$ cat src/rtl/cu_pkg.sv
// Encodings shared by the fetch stage and the control unit: adder operand selects,
// fetch FSM states and the default reset PC. Combinational only; no backpressure.
package cu_pkg;

  localparam logic [1:0] MODE12K_ONE = 2'b00;
  localparam logic [1:0] MODE12K_K16 = 2'b01;
  localparam logic [1:0] MODE12K_K12 = 2'b10;
  localparam logic [1:0] MODE12K_TWO = 2'b11;

  localparam logic [1:0] MODEAZ_PC   = 2'b00;
  localparam logic [1:0] MODEAZ_ZERO = 2'b01;
  localparam logic [1:0] MODEAZ_Z    = 2'b10;

  localparam logic [15:0] P_RESET_PC_DEF = 16'h0000;

  typedef enum logic [1:0] {
    FS_IDLE = 2'b00,
    FS_REQ  = 2'b01,
    FS_DONE = 2'b10
  } fetch_state_t;

endpackage

$ cat src/rtl/pc_fetch_unit_if.sv
// Program-memory read port: req/addr held until ack; one data word per ack.
// No buffering; the master holds the request until the slave acks.
interface pc_fetch_unit_if #(
  parameter int P_AW = 16
);
  logic            pm_req;
  logic [P_AW-1:0] pm_addr;
  logic            pm_ack;
  logic [15:0]     pm_data;

  modport master (
    output pm_req,
    output pm_addr,
    input  pm_ack,
    input  pm_data
  );

  modport slave (
    input  pm_req,
    input  pm_addr,
    output pm_ack,
    output pm_data
  );
endinterface

$ cat src/rtl/pc_fetch_unit_adder.sv
// Next-PC adder: operand muxes plus a wrap-around add, purely combinational.
// Zero latency; no handshake, the caller decides when to load the result.
module pc_addr_adder
  import cu_pkg::*;
#(
  parameter int P_AW = 16
) (
  input  logic [P_AW-1:0] pc,
  input  logic [1:0]      mode_12k,
  input  logic [1:0]      mode_add_za,
  input  logic [15:0]     k,
  input  logic [15:0]     z,
  output logic [P_AW-1:0] next_pc
);

  logic [P_AW-1:0] op_a;
  logic [P_AW-1:0] op_b;

  always_comb begin
    op_a = pc;
    case (mode_add_za)
      MODEAZ_ZERO: op_a = '0;
      MODEAZ_Z:    op_a = P_AW'(z);
      default:     op_a = pc;  // 2'b11 is reserved and behaves like PC
    endcase
  end

  always_comb begin
    op_b = P_AW'(1);
    case (mode_12k)
      MODE12K_ONE: op_b = P_AW'(1);
      MODE12K_K16: op_b = P_AW'(k);
      MODE12K_K12: op_b = P_AW'($signed(k[11:0]));
      MODE12K_TWO: op_b = P_AW'(2);
      default:     op_b = P_AW'(1);
    endcase
  end

  assign next_pc = op_a + op_b;

endmodule

$ cat src/rtl/pc_fetch_unit.sv
// PC/IR fetch stage: one outstanding program-memory read, 3-cycle minimum issue interval.
// Fetch requests while busy are dropped; memory wait states stretch the REQ state.
module pc_fetch_unit
  import cu_pkg::*;
#(
  parameter int              P_AW       = 16,
  parameter logic [P_AW-1:0] P_RESET_PC = P_AW'(P_RESET_PC_DEF)
) (
  input  logic              i_clk,
  input  logic              i_reset,
  input  logic              i_loadPC,
  input  logic [1:0]        i_mode12K,
  input  logic [1:0]        i_modeAddZA,
  input  logic              i_modePCZ,
  input  logic [15:0]       i_K,
  input  logic [15:0]       i_Z,
  input  logic              i_fetch,
  output logic              o_busy,
  output logic [15:0]       o_IR,
  output logic              o_ir_valid,
  output logic [15:0]       o_pm_dout,
  output logic              o_dout_valid,
  output logic [P_AW-1:0]   o_PC,
  pc_fetch_unit_if.master   pm
);

  fetch_state_t    state;
  logic [P_AW-1:0] pc;
  logic [P_AW-1:0] addr;
  logic            dest_data;
  logic            req;
  logic            busy;
  logic            ir_valid;
  logic            dout_valid;
  logic [15:0]     ir;
  logic [15:0]     pm_dout;
  logic [P_AW-1:0] next_pc;
  logic            inst_fetch_accept;

  pc_addr_adder #(.P_AW(P_AW)) u_adder (
    .pc          (pc),
    .mode_12k    (i_mode12K),
    .mode_add_za (i_modeAddZA),
    .k           (i_K),
    .z           (i_Z),
    .next_pc     (next_pc)
  );

  assign inst_fetch_accept = (state == FS_IDLE) && i_fetch && !i_modePCZ;

  always_ff @(posedge i_clk or posedge i_reset) begin
    if (i_reset) begin
      state      <= FS_IDLE;
      pc         <= P_RESET_PC;
      addr       <= '0;
      dest_data  <= 1'b0;
      req        <= 1'b0;
      busy       <= 1'b0;
      ir_valid   <= 1'b0;
      dout_valid <= 1'b0;
      ir         <= 16'h0000;
      pm_dout    <= 16'h0000;
    end else begin
      ir_valid   <= 1'b0;
      dout_valid <= 1'b0;

      // An explicit PC load overrides the post-fetch increment.
      if (i_loadPC) begin
        pc <= next_pc;
      end else if (inst_fetch_accept) begin
        pc <= pc + P_AW'(1);
      end

      case (state)
        FS_IDLE: begin
          if (i_fetch) begin
            addr      <= i_modePCZ ? P_AW'(i_Z) : pc;
            dest_data <= i_modePCZ;
            req       <= 1'b1;
            busy      <= 1'b1;
            state     <= FS_REQ;
          end
        end
        FS_REQ: begin
          if (pm.pm_ack) begin
            if (dest_data) pm_dout <= pm.pm_data;
            else           ir      <= pm.pm_data;
            dout_valid <= dest_data;
            ir_valid   <= !dest_data;
            req        <= 1'b0;
            state      <= FS_DONE;
          end
        end
        FS_DONE: begin
          busy  <= 1'b0;
          state <= FS_IDLE;
        end
        default: begin
          req   <= 1'b0;
          busy  <= 1'b0;
          state <= FS_IDLE;
        end
      endcase
    end
  end

  assign pm.pm_req    = req;
  assign pm.pm_addr   = addr;
  assign o_busy       = busy;
  assign o_IR         = ir;
  assign o_ir_valid   = ir_valid;
  assign o_pm_dout    = pm_dout;
  assign o_dout_valid = dout_valid;
  assign o_PC         = pc;

endmodule

$ cat src/flat_wrapper.sv
// flat-port wrapper written by rule: the top's interface ports become plain ports
module pc_fetch_unit_flat import cu_pkg::*;
#(
  parameter int              P_AW       = 16,
  parameter logic [P_AW-1:0] P_RESET_PC = P_AW'(P_RESET_PC_DEF)
)
  (i_clk, i_reset, i_loadPC, i_mode12K, i_modeAddZA, i_modePCZ, i_K, i_Z, i_fetch, o_busy, o_IR, o_ir_valid, o_pm_dout, o_dout_valid, o_PC, pm_pm_req, pm_pm_addr, pm_pm_ack, pm_pm_data);
  pc_fetch_unit_if #(.P_AW(P_AW)) pm_i ();
  input  logic i_clk;
  input  logic i_reset;
  input  logic i_loadPC;
  input  logic [1:0] i_mode12K;
  input  logic [1:0] i_modeAddZA;
  input  logic i_modePCZ;
  input  logic [15:0] i_K;
  input  logic [15:0] i_Z;
  input  logic i_fetch;
  output logic o_busy;
  output logic [15:0] o_IR;
  output logic o_ir_valid;
  output logic [15:0] o_pm_dout;
  output logic o_dout_valid;
  output logic [P_AW-1:0] o_PC;
  output wire logic [$bits(pm_i.pm_req)-1:0] pm_pm_req;
  output wire logic [$bits(pm_i.pm_addr)-1:0] pm_pm_addr;
  input wire logic [$bits(pm_i.pm_ack)-1:0] pm_pm_ack;
  input wire logic [$bits(pm_i.pm_data)-1:0] pm_pm_data;
  assign pm_pm_req = pm_i.pm_req;
  assign pm_pm_addr = pm_i.pm_addr;
  assign pm_i.pm_ack = pm_pm_ack;
  assign pm_i.pm_data = pm_pm_data;
  pc_fetch_unit #(.P_AW(P_AW), .P_RESET_PC(P_RESET_PC)) u_core (.i_clk(i_clk), .i_reset(i_reset), .i_loadPC(i_loadPC), .i_mode12K(i_mode12K), .i_modeAddZA(i_modeAddZA), .i_modePCZ(i_modePCZ), .i_K(i_K), .i_Z(i_Z), .i_fetch(i_fetch), .o_busy(o_busy), .o_IR(o_IR), .o_ir_valid(o_ir_valid), .o_pm_dout(o_pm_dout), .o_dout_valid(o_dout_valid), .o_PC(o_PC), .pm(pm_i));
endmodule
$ cat config.mk
export PLATFORM = asap7
export DESIGN_NAME = pc_fetch_unit_flat
export DESIGN_NICKNAME = d
export VERILOG_FILES = /design/src/rtl/cu_pkg.sv /design/src/rtl/pc_fetch_unit_if.sv /design/src/rtl/pc_fetch_unit_adder.sv /design/src/rtl/pc_fetch_unit.sv /design/src/flat_wrapper.sv
export SDC_FILE = /design/constraint.sdc
export NUM_CORES = 1
export LEC_CHECK = 0
export ABC_AREA = 1
export BUFFER_PORTS_ARGS = -buffer_cell BUFx2_ASAP7_75t_R
export CORE_ASPECT_RATIO = 0.7
export CORE_MARGIN = 1
export CORE_UTILIZATION = 57
export CORNER = BC
export CTS_BUF_LIST = BUFx4_ASAP7_75t_R BUFx8_ASAP7_75t_R BUFx16f_ASAP7_75t_R
export DETAILED_ROUTE_END_ITERATION = 6
export PLACE_DENSITY = 0.88
export SYNTH_ARGS = -nofsm -noshare
export SYNTH_HDL_FRONTEND = slang
export SYNTH_SLANG_ARGS = --single-unit
$ cat constraint.sdc
# times in ps, capacitances in fF
create_clock -name i_clk -period 330 [get_ports i_clk]
set_input_delay 0 -clock i_clk [delete_from_list [all_inputs] [get_ports i_clk]]
set_output_delay 0 -clock i_clk [all_outputs]
set_load 2 [all_outputs]
==> results.txt, run 1 <==
The worst setup path is of the reg2reg kind. The number of nets in the layout came out at 1018. The post-synthesis share of cell area spent on full adders, half adders and majority gates came out at 0.561%. The number of failing hold endpoints at the final stage is 9. After synthesis, the largest family of logic cells by area is compound AO/OA/AOI/OAI gates. The floorplan has 37 rows. The cell area power density came out at 17900 nW/um^2. The fraction of final layout cells with drive strength greater than 1 is 36.1%.

The largest driver fanout on the critical path came out at 5. From left edge to right edge, the die measures 16.4 microns. The proportion of register bits with asynchronous set or reset after synthesis is 100%. The maximum resistive drop on vdd is 7.67 mV. Buffers added to address setup during post-CTS repair amount to 0. In this run the biggest area consumer among cell types represents 32.4% of the synthesized area. The master of the slowest instance on the critical path is DFFASRHQNx1_ASAP7_75t_R. From bottom edge to top edge, the die measures 12.1 microns. The total via count in the routed design is 7068.

The run finished, with violations left. The flip-flop and latch count after synthesis came out at 71. The setup skew after layout came out at 3.19 ps. The critical path data arrival time is 303 ps.

The final weighted congestion in routability-driven placement came out at 0.578. After Yosys synthesis, XOR and XNOR cells account for 6.59% of the synthesized area. The count of distinct cell types in the synthesized netlist came out at 39. The post-detailed-placement half-perimeter wirelength came out at 1.45 mm.

The endpoint kind of the worst setup timing path is a flip-flop. In the synthesized netlist the dominant register cell turns out to be DFFASRHQNx1_ASAP7_75t_R. The clock transition at the registers of the reported paths is 18 ps. The dominant cell type by area after synthesis is DFFASRHQNx1_ASAP7_75t_R.

The minimum period implied by the final worst setup slack is 271 ps. The slack of the worst reg-to-reg path came out at 59 ps. For the pin with the worst max-slew slack, the measured transition is 263 ps.

The highest cell delay on the worst timing path is 56 ps. The detail-routed net length per standard cell came out at 1.96 microns. The leakage power figure came out at 54.6 nW. By area the synthesized netlist is led by DFFASRHQNx1_ASAP7_75t_R (32%), AO21x1_ASAP7_75t_R (8.0%), OAI21x1_ASAP7_75t_R (7.0%). The clock tree synthesis step divided the H-tree into 3 levels. The count of nets left with antenna violations once routing finished came out at 0. The total congestion overflow after global routing came out at 0. For this configuration, the core starts out at a cell density of 58.0%. The later pin in the worst-skew pair is clocked with a latency of 47 ps.

The synthesized-area fraction occupied by and/or/nand/nor cells is 23.8%. The longest clock path from root to sink contains 2 buffers. For this block, the routed nets add up to 2.03 mm of wire.

The count of cells resized by post-cts repair came out at 0. The signal on the critical path passes through INVx1 -> NAND2x1 -> AOI21x1 -> FAx1 -> INVx1 -> NAND2x1 -> OAI21x1 -> INVx1 -> OAI21x1 -> AOI21x1 -> OAI21x1 -> AOI22x1. The root buffer cell chosen for the clock tree is BUFx4_ASAP7_75t_R. The worst setup path is launched from a flip-flop.

The core area is 143 sq um. The max-slew violation count was 0. The final-report setup violation count is 0. In this run the critical register-to-register path is launched from u_core.o_PC[0]. The checks that failed: hold timing. The number of global-route vias before repair is 6459.

The clock net in this run drives a total of 71 sinks. The CTS tree is done. Before antenna repair, the detailed router went through 4 iterations. The number of cells after detailed placement is 917. The synthesized area divided by synthesized cell count came out at 0.124 sq um. The remaining design rule violation count is 0. In the routed layout, each cell is associated on average with a via count of 6.81.

The number of cell instances on the worst register-to-register path came out at 12. The first-pass GRT wire length is 3.21 mm. The sequential share of the synthesized area came out at 32.4%.

Setup repair after global routing left no endpoint under its margin. The all-layer global routing usage came out at 12.5%. The full die area is 199 sq um. The count of pins on the block boundary came out at 126. The number of maximum-capacitance violations came out at 0.

The post-synthesis compound-gate area fraction came out at 26.1%. In this run, CTS created clock tree buffers numbering 9. The count of mapped cells out of synthesis came out at 669. Dividing the final minimum period by the clock period gives 82.1%.

The worst-case hold slack is -2.65 ps. STA puts the critical path data required time at 362 ps. 0 antenna diodes ended up in the layout. The final-layout setup total negative slack is 0 ps. Entering global routing, the biggest net connects 72 pins. In this run the worst hold path is classified as in2async. The Yosys warning count is 1. The post-synthesis instance area is 83.2 sq um. The endpoint identified for the worst register-to-register timing path is u_core.o_PC[8]. The headroom to the max-slew limit came out at 17.9%. The total of buffers placed on input and output ports came out at 125. The signed area change from the synthesized netlist to the final layout came out at 25.7%. The count of cells in the finished layout, fillers not included, comes to 1038. The peak clock frequency supported by timing is 3690 MHz. The number of DRC violations after detailed-routing iteration 0 came out at 182.
[layout by cell type, fill, tap and decap left out, types with 13 or more instances in the layout]
cell type                instances
DFFASRHQNx1_ASAP7_75t_R         71
AND2x2_ASAP7_75t_R              19
AO21x1_ASAP7_75t_R              76
BUFx2_ASAP7_75t_R              230
AOI21x1_ASAP7_75t_R             47
NOR2x1_ASAP7_75t_R              64
TIEHIx1_ASAP7_75t_R             71
AND3x1_ASAP7_75t_R              13
NAND3x1_ASAP7_75t_R             17
NAND2x1_ASAP7_75t_R             58
OA211x2_ASAP7_75t_R             16
OAI21x1_ASAP7_75t_R             50
XOR2x2_ASAP7_75t_R              21
INVx1_ASAP7_75t_R              128
[through the flow]
step | hold slack, ps | setup slack (ps) | cell area [sq um] | total power, W | utilization, %
6_report | -2.65 | 59.2 | 105 | 0.00187 | 72.9
5_1_grt | 0.334 | 52.5 | 105 | 0.00193 | 72.9
4_1_cts | 0.132 | 62.1 | 105 | 0.00185 | 72.9
3_5_place_dp | 16.3 | 63.4 | 95.1 | 0.00156 | 66.3
3_3_place_gp | 16.0 | 70.3 | 95.1 | 0.00155 | 66.3
2_1_floorplan | 1.48 | 79.5 | 86.2 | 0.00133 | -
[layout make-up]
class | instances | area [sq um]
multi-input combinational | 436 | 47.4
fill | 639 | 38.9
sequential | 71 | 26.9
timing repair buffer | 235 | 17.2
inverter | 135 | 6.01
tie | 71 | 3.11
tap | 74 | 2.16
clock buffer | 12 | 1.44
clock inverter | 4 | 0.321
[cells by family after synthesis]
| logic type | after synthesis |
|---|---|
| buffers and inverters | 161 |
| DFF | 71 |
| xor gates and xnor gates | 34 |
| and+or+nand+nor | 196 |
| AOI/OAI and AO/OA | 203 |
| other | 1 |
| adders and majority gates | 3 |
[flip-flops by register name (all words and copies together), names as in the netlist]
signal and count:
u_core.o_IR 16, u_core.o_PC 16, u_core.o_pm_dout 16, u_core.pm.pm_addr 16
u_core.state 2, u_core.dest_data 1, u_core.o_busy 1, u_core.o_dout_valid 1
u_core.o_ir_valid 1, u_core.pm.pm_req 1
[worst max-delay path by stage]
stage,endpoint,start,slack (ps),cells after the start
floorplan,u_core.o_PC[8],u_core.o_PC[0],80,12
finish,u_core.o_PC[8],u_core.o_PC[0],59,12
global route,u_core.o_PC[8],u_core.o_PC[0],52,12
detailed placement,u_core.o_PC[8],i_modeAddZA[0],63,13
CTS,u_core.o_PC[8],u_core.o_PC[0],62,12
global placement,u_core.o_PC[8],i_modeAddZA[0],70,13
[metal layers]
metal	wire length, microns	global-route usage, %	part of all wire (%)	vias up
M1	-	-	-	2624
M4	303	4.10	15	105
M6	0	0	0	0
M7	0	0	0	-
M2	697	29.9	34	3687
M5	88	3.32	4.3	0
M3	941	24.3	46	652
[synthesized netlist by cell type, drive strengths merged (2+ instances only)]
library cell  instances
AND2                 20
AND3                 13
AO21                 76
AOI21                47
AOI22                 4
BUF                  26
DFFASRHQN            71
INV                 135
MAJ                   2
NAND2                66
NAND3                17
NOR2                 72
NOR3                  5
OA21                  3
OA211                16
OAI21                50
OAI22                 4
XNOR2                13
XOR2                 21
[power by group]
part           internal (W)  leakage (nW)  total, W  switching [W]
Clock              0.000112          1.37  0.000233       0.000120
Sequential         0.000507          8.23  0.000620       0.000112
Combinational      0.000474          45.0   0.00102       0.000545
[worst max-delay path, delay by kind of cell (launching register included)]
family | cells | cell delay, ps
DFF | 1 | 56
and+or+nand+nor | 2 | 32
buffers and inverters | 3 | 49
AOI/OAI and AO/OA | 6 | 84
adders and majority gates | 1 | 32
[repair_timing]
item,4_1_cts,5_1_grt
hold endpoints to repair,65,0
endpoints found under the setup margin,0,0
hold buffers,105,0
No activity file was read; power rests on OpenSTA's default activity.
==> run 2, diff against run 1 <==
ABC_AREA = 0   (was 1)
CORE_UTILIZATION = 56   (was 57)
clock period = 270 ps   (was 330 ps; I/O delays follow)
==> results.txt, run 2 <==
The run finished, with violations left. The final reports fail on setup timing. The first-pass GRT wire length was 2.74 mm (-15%). The final-report setup violation count was 10 (+10). The combinational power share is 57.5% (+3.0 points).

The maximum clock insertion buffer count is 2 (unchanged). The share of the synthesized area in the top cell type was 38.7% (+6.4 points). The number of nets in the layout is 919 (-9.7%). The starting density of the core is 57.0% (-0.98 points).

The post-synthesis instance area is 69.5 sq um (-16%). The worst register-to-register path ends at u_core.o_PC[14]. The number of global-route vias before repair is 5901 (-8.6%). The minimum period implied by the final worst setup slack is 303 ps (+32.4 ps).

The setup skew after layout was 2.84 ps (-0.354 ps). The number of cell instances on the worst register-to-register path came out at 14 (+2). The total wirelength of the detailed-routed design is 1.73 mm (-15%). The internal power came out at 0.00155 W (+41%). The routed wire length on M3 is 830 microns (-12%). The CTS tree is done. Setup repair after global routing could not meet its margin everywhere.

The vertical die dimension is 11.3 microns (-6.5%). The detail-routed net length per standard cell is 1.86 microns (-5.1%). The signed area change from the synthesized netlist to the final layout came out at 37.3%. The count of mapped cells out of synthesis came out at 528 (-21%). The leakage power figure is 54.8 nW (+0.49%). The synthesized area divided by synthesized cell count is 0.132 sq um (+5.8%). The critical path data arrival time came to 338 ps (+35 ps). The slack of the worst reg-to-reg path came out at -33 ps (-92 ps). In this run the worst setup path begins at u_core.o_PC[0].

The clock transition at the registers of the reported paths came out at 19 ps (about the same). The worst register-to-register path begins at u_core.o_PC[0]. The CTS H-tree depth was 3 (unchanged). The setup path with the least slack is of type reg2reg. The finished layout cell area came to 95.4 sq um (-8.8%).

The worst min-delay path class is in2reg. The core utilization of the finished layout is 78.2% (+5.3 points). The Yosys warning count came out at 1 (unchanged).

The count of distinct cell types in the synthesized netlist is 31 (-21%). In the layout the commonest cells are BUFx2_ASAP7_75t_R (220), INVx1_ASAP7_75t_R (79), DFFASRHQNx1_ASAP7_75t_R (71), TIEHIx1_ASAP7_75t_R (71), BUFx3_ASAP7_75t_R (52). The switching share of total power came to 37.1% (-4.5 points). The per-cell via count in the routed design is 6.66 (-2.2%). The count of pins on the block boundary came out at 126 (unchanged). The flip-flop and latch count after synthesis is 71 (unchanged). The final antenna diode count came to 0 (unchanged).

The slew at the pin with the worst max-slew slack came to 132 ps (-131 ps). The switching power came out at 0.000911 W (+17%). The detailed-routing iteration count for the pre-antenna-repair pass is 4 (unchanged). The worst-case hold slack came out at 1.06 ps (+3.71 ps). The placed standard-cell area came out at 86.1 sq um (-9.5%). The post-detailed-placement half-perimeter wirelength is 1.30 mm (-10%). CTS placed an instance of BUFx4_ASAP7_75t_R at the clock tree root. The max-slew violation count is 0 (unchanged).

The largest driver fanout on the critical path came out at 3 (-2). In the synthesized netlist the dominant register cell turns out to be DFFASRHQNx1_ASAP7_75t_R. The headroom to the max-slew limit came out at 58.8% (+41 points).

The critical path ends at u_core.o_PC[14]. The cell area power density is 25800 nW/um^2 (+44%). The final standard cell count with taps included and fillers excluded is 933 (-10%). The worst path setup slack after routing is -33.3 ps (-92.4 ps). The maximum resistive drop on vdd was 6.34 mV (-17%). The core area came out at 122 sq um (-15%). The length of routed wiring on M2 came to 613 microns (-12%). The all-layer global routing usage was 12.3% (-0.24 points). The leading cell type in the layout, fill and taps excluded is BUFx2_ASAP7_75t_R.

Of all cell types, the one taking the most synthesized area is DFFASRHQNx1_ASAP7_75t_R. The number of maximum-capacitance violations was 0 (unchanged). STA classifies the critical path startpoint as a flip-flop. The number of failing hold endpoints at the final stage is 0 (-9). The M4 routed wirelength came out at 196 microns (-35%). The clock network power share is 10.9% (-1.5 points). The sequential fraction of design power is 31.6% (-1.5 points). The peak clock frequency supported by timing was 3300 MHz (-11%). The remaining design rule violation count was 0 (unchanged). The fraction of final layout cells with drive strength greater than 1 is 54.8% (+19 points). The floorplan row count came out at 34 (-8.1%). The worst endpoint required time was 304 ps (-58 ps). The clock latency on the worst-skew pair is 47 ps (about the same). The sequential share of the synthesized area came out at 38.7% (+6.4 points). The proportion of register bits with asynchronous set or reset after synthesis is 100% (unchanged).

The largest net degree at the start of global routing came to 41 (-43%). The total congestion overflow after global routing is 0 (unchanged). The total via count in the routed design is 6215 (-12%). The sink count of the clock tree is 71 (unchanged).

The final weighted congestion in routability-driven placement came out at 0.584 (+0.95%). The x dimension of the die is 15.3 microns (-6.8%). The count of cells resized by post-cts repair came out at 0 (unchanged). The total of buffers placed on input and output ports is 125 (unchanged). The full die area is 173 sq um (-13%). The number of cells after detailed placement is 814 (-11%). The final total power came out at 0.00246 W (+31%). The final clock period utilization by the worst path is 112% (+30 points). By area the synthesized netlist is led by DFFASRHQNx1_ASAP7_75t_R (39%), OA21x2_ASAP7_75t_R (6.5%), AO21x1_ASAP7_75t_R (6.0%). The remaining antenna violation count is 0 (unchanged). Yosys instantiated no cell more often than INVx1_ASAP7_75t_R. The number of buffers added by the clock tree synthesis step came out at 9 (unchanged).

STA classifies the critical path endpoint as a flip-flop. The number of DRC violations after detailed-routing iteration 0 came out at 121 (-34%). By count the netlist is led by INVx1_ASAP7_75t_R (82), DFFASRHQNx1_ASAP7_75t_R (71), AO21x1_ASAP7_75t_R (48).
-- run 2: cell types whose count changed in the layout (fill, tap and decap cells not counted), sizes merged, moves of 36 or more --
cell,delta
NOR2,-66
BUF,+36
OA21,+41
INV,-51
OAI21,-44
NAND2,-38
-- run 2: logic make-up (layout without fill, tap and decap cells) --
family | after synthesis | count (layout) | share of synthesized area (%)
flops | 71 | 71 | 38.7
compound gates | 152 | 152 | 23.1
other cells | 1 | 71 | 0.0630
simple gates | 149 | 149 | 19.1
buf+inv | 104 | 371 | 7.60
fa+ha+maj | 13 | 13 | 2.56
xor+xnor | 38 | 38 | 8.79
-- run 2: per-stage QoR --
| stage | setup slack (ps) | TNS, ps |
|---|---|---|
| floorplan | -39.1 | -129 |
| global placement | -25.2 | -83.2 |
| detailed placement | -30.3 | -113 |
| CTS | -31.9 | -142 |
| global route | -39.5 | -220 |
| finish | -33.3 | -161 |
-- run 2: layout make-up --
class / count / area (sq um)
well taps: 68 / 1.98
tie cells: 71 / 3.11
clock inverters: 6 / 0.525
repair buffers: 273 / 20.7
fillers: 609 / 26.6
clock buffers: 10 / 1.09
multi-input cells: 352 / 37.4
flip-flops and latches: 71 / 26.9
inverters: 82 / 3.63
-- run 2: critical path, stage by stage (launching register included) --
cell                     delay (ps)
DFFASRHQNx1_ASAP7_75t_R          47
INVx2_ASAP7_75t_R                 8
AND2x4_ASAP7_75t_R               15
OR2x2_ASAP7_75t_R                18
AND2x4_ASAP7_75t_R               14
FAx1_ASAP7_75t_R                 14
INVx1_ASAP7_75t_R                14
OA31x2_ASAP7_75t_R               20
OR3x1_ASAP7_75t_R                20
AO32x1_ASAP7_75t_R               23
AO22x2_ASAP7_75t_R               23
AND3x1_ASAP7_75t_R               14
AO221x1_ASAP7_75t_R              21
XOR2x2_ASAP7_75t_R               24
AO21x1_ASAP7_75t_R               13
-- run 2: what timing repair did --
action,in CTS,in global routing
hold buffers,91,4
pin swaps,12,4
setup endpoints to repair,9,11
endpoints found under the hold margin,104,4
setup buffers,5,3
-- run 2: worst min-delay path by stage --
stage                        start                    to  slack (ps)  depth (start not counted)
global placement    pm_pm_data[10]       u_core.o_IR[10]          17                          2
finish               pm_pm_data[7]   u_core.o_pm_dout[7]           1                          5
CTS                 pm_pm_data[15]  u_core.o_pm_dout[15]        0.02                          5
detailed placement   pm_pm_data[2]        u_core.o_IR[2]          18                          2
global route        pm_pm_data[10]  u_core.o_pm_dout[10]       0.009                          5
floorplan            pm_pm_data[0]        u_core.o_IR[0]           5                          1
-- run 2: per-layer routing --
layer  GRT usage, %  share of wire, %  vias to the layer above
M4             3.77                11                      101
M7                0                 0                        -
M3             24.7                48                      488
M5             3.58               5.3                        0
M1                -                 -                     2340
M6                0                 0                        0
M2             28.2                35                     3286
-- run 2: power groups by stage --
stage	sequential, W	clock, W	combinational, W
floorplan	0.000777	0	0.000937
global placement	0.000783	0	0.00129
detailed placement	0.000787	0	0.00130
CTS	0.000776	0.000269	0.00140
global route	0.000785	0.000280	0.00147
finish	0.000776	0.000268	0.00141
==> run 3, diff against run 2 <==
CORE_MARGIN = not set   (was 1)
CTS_CLUSTER_DIAMETER = 25   (was not set)
RECOVER_POWER = 25   (was not set)
==> results.txt, run 3 (synthesized netlist as in run 2, its figures left out) <==
The flow ran to the end, but the final reports show violations. The checks that failed: setup timing. The floorplan row count came out at 34 (unchanged).

The post-detailed-placement half-perimeter wirelength came out at 1.30 mm (unchanged). The full die area came to 173 sq um (unchanged). The first-pass GRT wire length is 2.74 mm (unchanged). The worst endpoint required time is 305 ps (about the same).

The sink count of the clock tree came out at 71 (unchanged). The buffer type at the clock tree root is BUFx4_ASAP7_75t_R. The CTS H-tree depth came out at 3 (unchanged).

The starting density of the core was 57.0% (unchanged). The number of nets in the layout is 919 (unchanged). The vertical die dimension came to 11.3 microns (unchanged). The final antenna diode count came to 0 (unchanged). The final weighted congestion in routability-driven placement came out at 0.584 (unchanged). The count of buffer and inverter cells on the critical path is 2 (unchanged). The final clock period utilization by the worst path is 112% (about the same). The number of DRC violations after detailed-routing iteration 0 is 133 (+9.9%). TritonCTS built the clock tree.

The total via count in the routed design was 6263 (+0.77%). The critical path data arrival time is 338 ps (about the same). The critical path's most frequent cell is AND2x4_ASAP7_75t_R. The number of maximum-capacitance violations is 0 (unchanged). The headroom to the max-slew limit came out at 22.6% (-36 points).

Setup repair after global routing could not meet its margin everywhere. The final-layout setup total negative slack came to -155 ps (+6.06 ps). The max-slew violation count was 0 (unchanged).

The number of failing hold endpoints at the final stage was 0 (unchanged). The remaining antenna violation count came out at 0 (unchanged). The maximum clock insertion buffer count was 2 (unchanged). The number of buffers added by the clock tree synthesis step is 9 (unchanged). The worst path setup slack after routing came out at -33.1 ps (+0.179 ps). The all-layer global routing usage was 12.3% (unchanged).

The detailed-routing iteration count for the pre-antenna-repair pass is 4 (unchanged). The setup skew after layout came out at 2.78 ps (-0.0567 ps). The length of routed wiring on M2 is 599 microns (-2.3%). Leaving out fill and tap cells, the most frequent cell in the layout is BUFx2_ASAP7_75t_R. The routed wire length on M3 is 826 microns (-0.48%). The core area came out at 122 sq um (unchanged).

The count of fill cells added during filler insertion is 610 (+0.16%). The x dimension of the die came out at 15.3 microns (unchanged). The per-cell via count in the routed design came out at 6.71 (+0.77%). The maximum resistive drop on vdd came out at 6.34 mV (about the same). The total congestion overflow after global routing came out at 0 (unchanged). The largest driver fanout on the critical path came to 3 (unchanged). The total of buffers placed on input and output ports came out at 125 (unchanged).

The M4 routed wirelength was 208 microns (+6.1%). The highest cell delay on the worst timing path came out at 47 ps (about the same). The slew at the pin with the worst max-slew slack is 248 ps (+116 ps). The cell area power density was 25800 nW/um^2 (about the same). The class of the most critical setup path is reg2reg. STA classifies the critical path startpoint as a flip-flop. The library cells used most frequently in the layout, excluding fill and tap cells, are BUFx2_ASAP7_75t_R (221), INVx1_ASAP7_75t_R (80), DFFASRHQNx1_ASAP7_75t_R (71), TIEHIx1_ASAP7_75t_R (71), BUFx3_ASAP7_75t_R (52).

The worst min-delay path class is in2reg. The detail-routed net length per standard cell is 1.85 microns (-0.23%). The clock transition at the registers of the reported paths is 19 ps (about the same).

The count of pins on the block boundary is 126 (unchanged). The remaining design rule violation count came out at 0 (unchanged). The total wirelength of the detailed-routed design is 1.73 mm (-0.23%). The peak clock frequency supported by timing is 3300 MHz (about the same). The critical path goes through INVx2 -> AND2x4 -> OR2x2 -> AND2x4 -> FAx1 -> INVx1 -> OA31x2 -> OR3x1 -> AO32x1 -> AO22x2 -> AND3x1 -> AO221x1 -> XOR2x2 -> AO21x1. STA classifies the critical path endpoint as a flip-flop.

The minimum period implied by the final worst setup slack is 303 ps (-0.179 ps). The critical path's top delay family is compound AO/OA/AOI/OAI gates. The finished layout cell area came out at 95.3 sq um (about the same). The signed area change from the synthesized netlist to the final layout is 37.1% (about the same).

The clock latency on the worst-skew pair is 47 ps (about the same). On the critical path, the stage with the largest delay is an instance of DFFASRHQNx1_ASAP7_75t_R. The placed standard-cell area is 86.1 sq um (unchanged). The leakage power figure came out at 54.7 nW (-0.19%). The number of global-route vias before repair is 5901 (unchanged). The final-report setup violation count came to 10 (unchanged).

The fraction of final layout cells with drive strength greater than 1 came to 54.7% (-0.12 points). The largest net degree at the start of global routing is 41 (unchanged).
==> run 3: cell types whose count changed in the layout (fill, tap and decap cells not counted) <==
cell                delta
BUFx2_ASAP7_75t_R      +1
BUFx6f_ASAP7_75t_R     -1
INVx1_ASAP7_75t_R      +1
INVx2_ASAP7_75t_R      -1
==> run 3: worst register-to-register path, stage delays in order (launching register included) <==
cell and delay, ps:
DFFASRHQNx1_ASAP7_75t_R 47, INVx2_ASAP7_75t_R 9, AND2x4_ASAP7_75t_R 15, OR2x2_ASAP7_75t_R 18
AND2x4_ASAP7_75t_R 14, FAx1_ASAP7_75t_R 14, INVx1_ASAP7_75t_R 14, OA31x2_ASAP7_75t_R 20
OR3x1_ASAP7_75t_R 20, AO32x1_ASAP7_75t_R 23, AO22x2_ASAP7_75t_R 23, AND3x1_ASAP7_75t_R 14
AO221x1_ASAP7_75t_R 22, XOR2x2_ASAP7_75t_R 24, AO21x1_ASAP7_75t_R 13
==> run 3: repair_timing <==
| action | in CTS | in global routing |
|---|---|---|
| hold buffers | 91 | 4 |
| pin swaps | 12 | 4 |
| gates cloned | 0 | 0 |
| hold endpoints to repair | 104 | 4 |
| endpoints found under the setup margin | 9 | 11 |
| gates resized for setup | 0 | 0 |
| setup buffers | 5 | 3 |
==> run 3: metal layers <==
| metal | share of wire [%] | global-route usage, % | vias up |
|---|---|---|---|
| M1 | - | - | 2340 |
| M2 | 35 | 28.2 | 3303 |
| M3 | 48 | 24.7 | 515 |
| M4 | 12 | 3.77 | 103 |
| M5 | 5.3 | 3.58 | 2 |
| M6 | 0 | 0 | 0 |
| M7 | 0 | 0 | - |
==> run 3: final timing paths <==
check | start | endpoint | slack, ps | cells after the start
setup / recovery | u_core.o_PC[0] | u_core.o_PC[14] | -33 | 14
setup reg to reg | u_core.o_PC[0] | u_core.o_PC[14] | -33 | 14
hold reg to reg | u_core.pm.pm_addr[13] | u_core.pm.pm_addr[13] | 39 | 1
max in group asynchronous | i_reset | u_core.pm.pm_addr[2] | 106 | 5
hold / removal | pm_pm_data[7] | u_core.o_pm_dout[7] | 1 | 5
min in group asynchronous | i_reset | u_core.pm.pm_addr[14] | 38 | 4
==> run 3: final cells by class <==
cell class	count	area [sq um]	share of cell area, %
Clock buffer	10	1.09	1.15
Clock inverter	6	0.525	0.551
Inverter	82	3.62	3.80
Multi-Input combinational cell	352	37.4	39.2
Sequential cell	71	26.9	28.3
Tap cell	68	1.98	2.08
Tie cell	71	3.11	3.26
Timing Repair Buffer	273	20.7	21.7
==> run 3: through the flow <==
stage	std cells	utilization (%)	total power, W	worst slack, ps	hold slack [ps]
after detailed placement	814	70.6	0.00209	-30.3	17.6
final	933	78.1	0.00246	-33.1	1.22
after global placement	814	70.6	0.00207	-25.2	17.4
after global routing	933	78.1	0.00253	-39.5	0.00854
after CTS	926	77.7	0.00244	-31.9	0.0221
after floorplan	598	-	0.00171	-39.1	4.88
==> run 3: where the power goes <==
part / internal [W] / switching, W
clock: 0.000111 / 0.000157
combinational: 0.000768 / 0.000645
sequential: 0.000669 / 0.000108
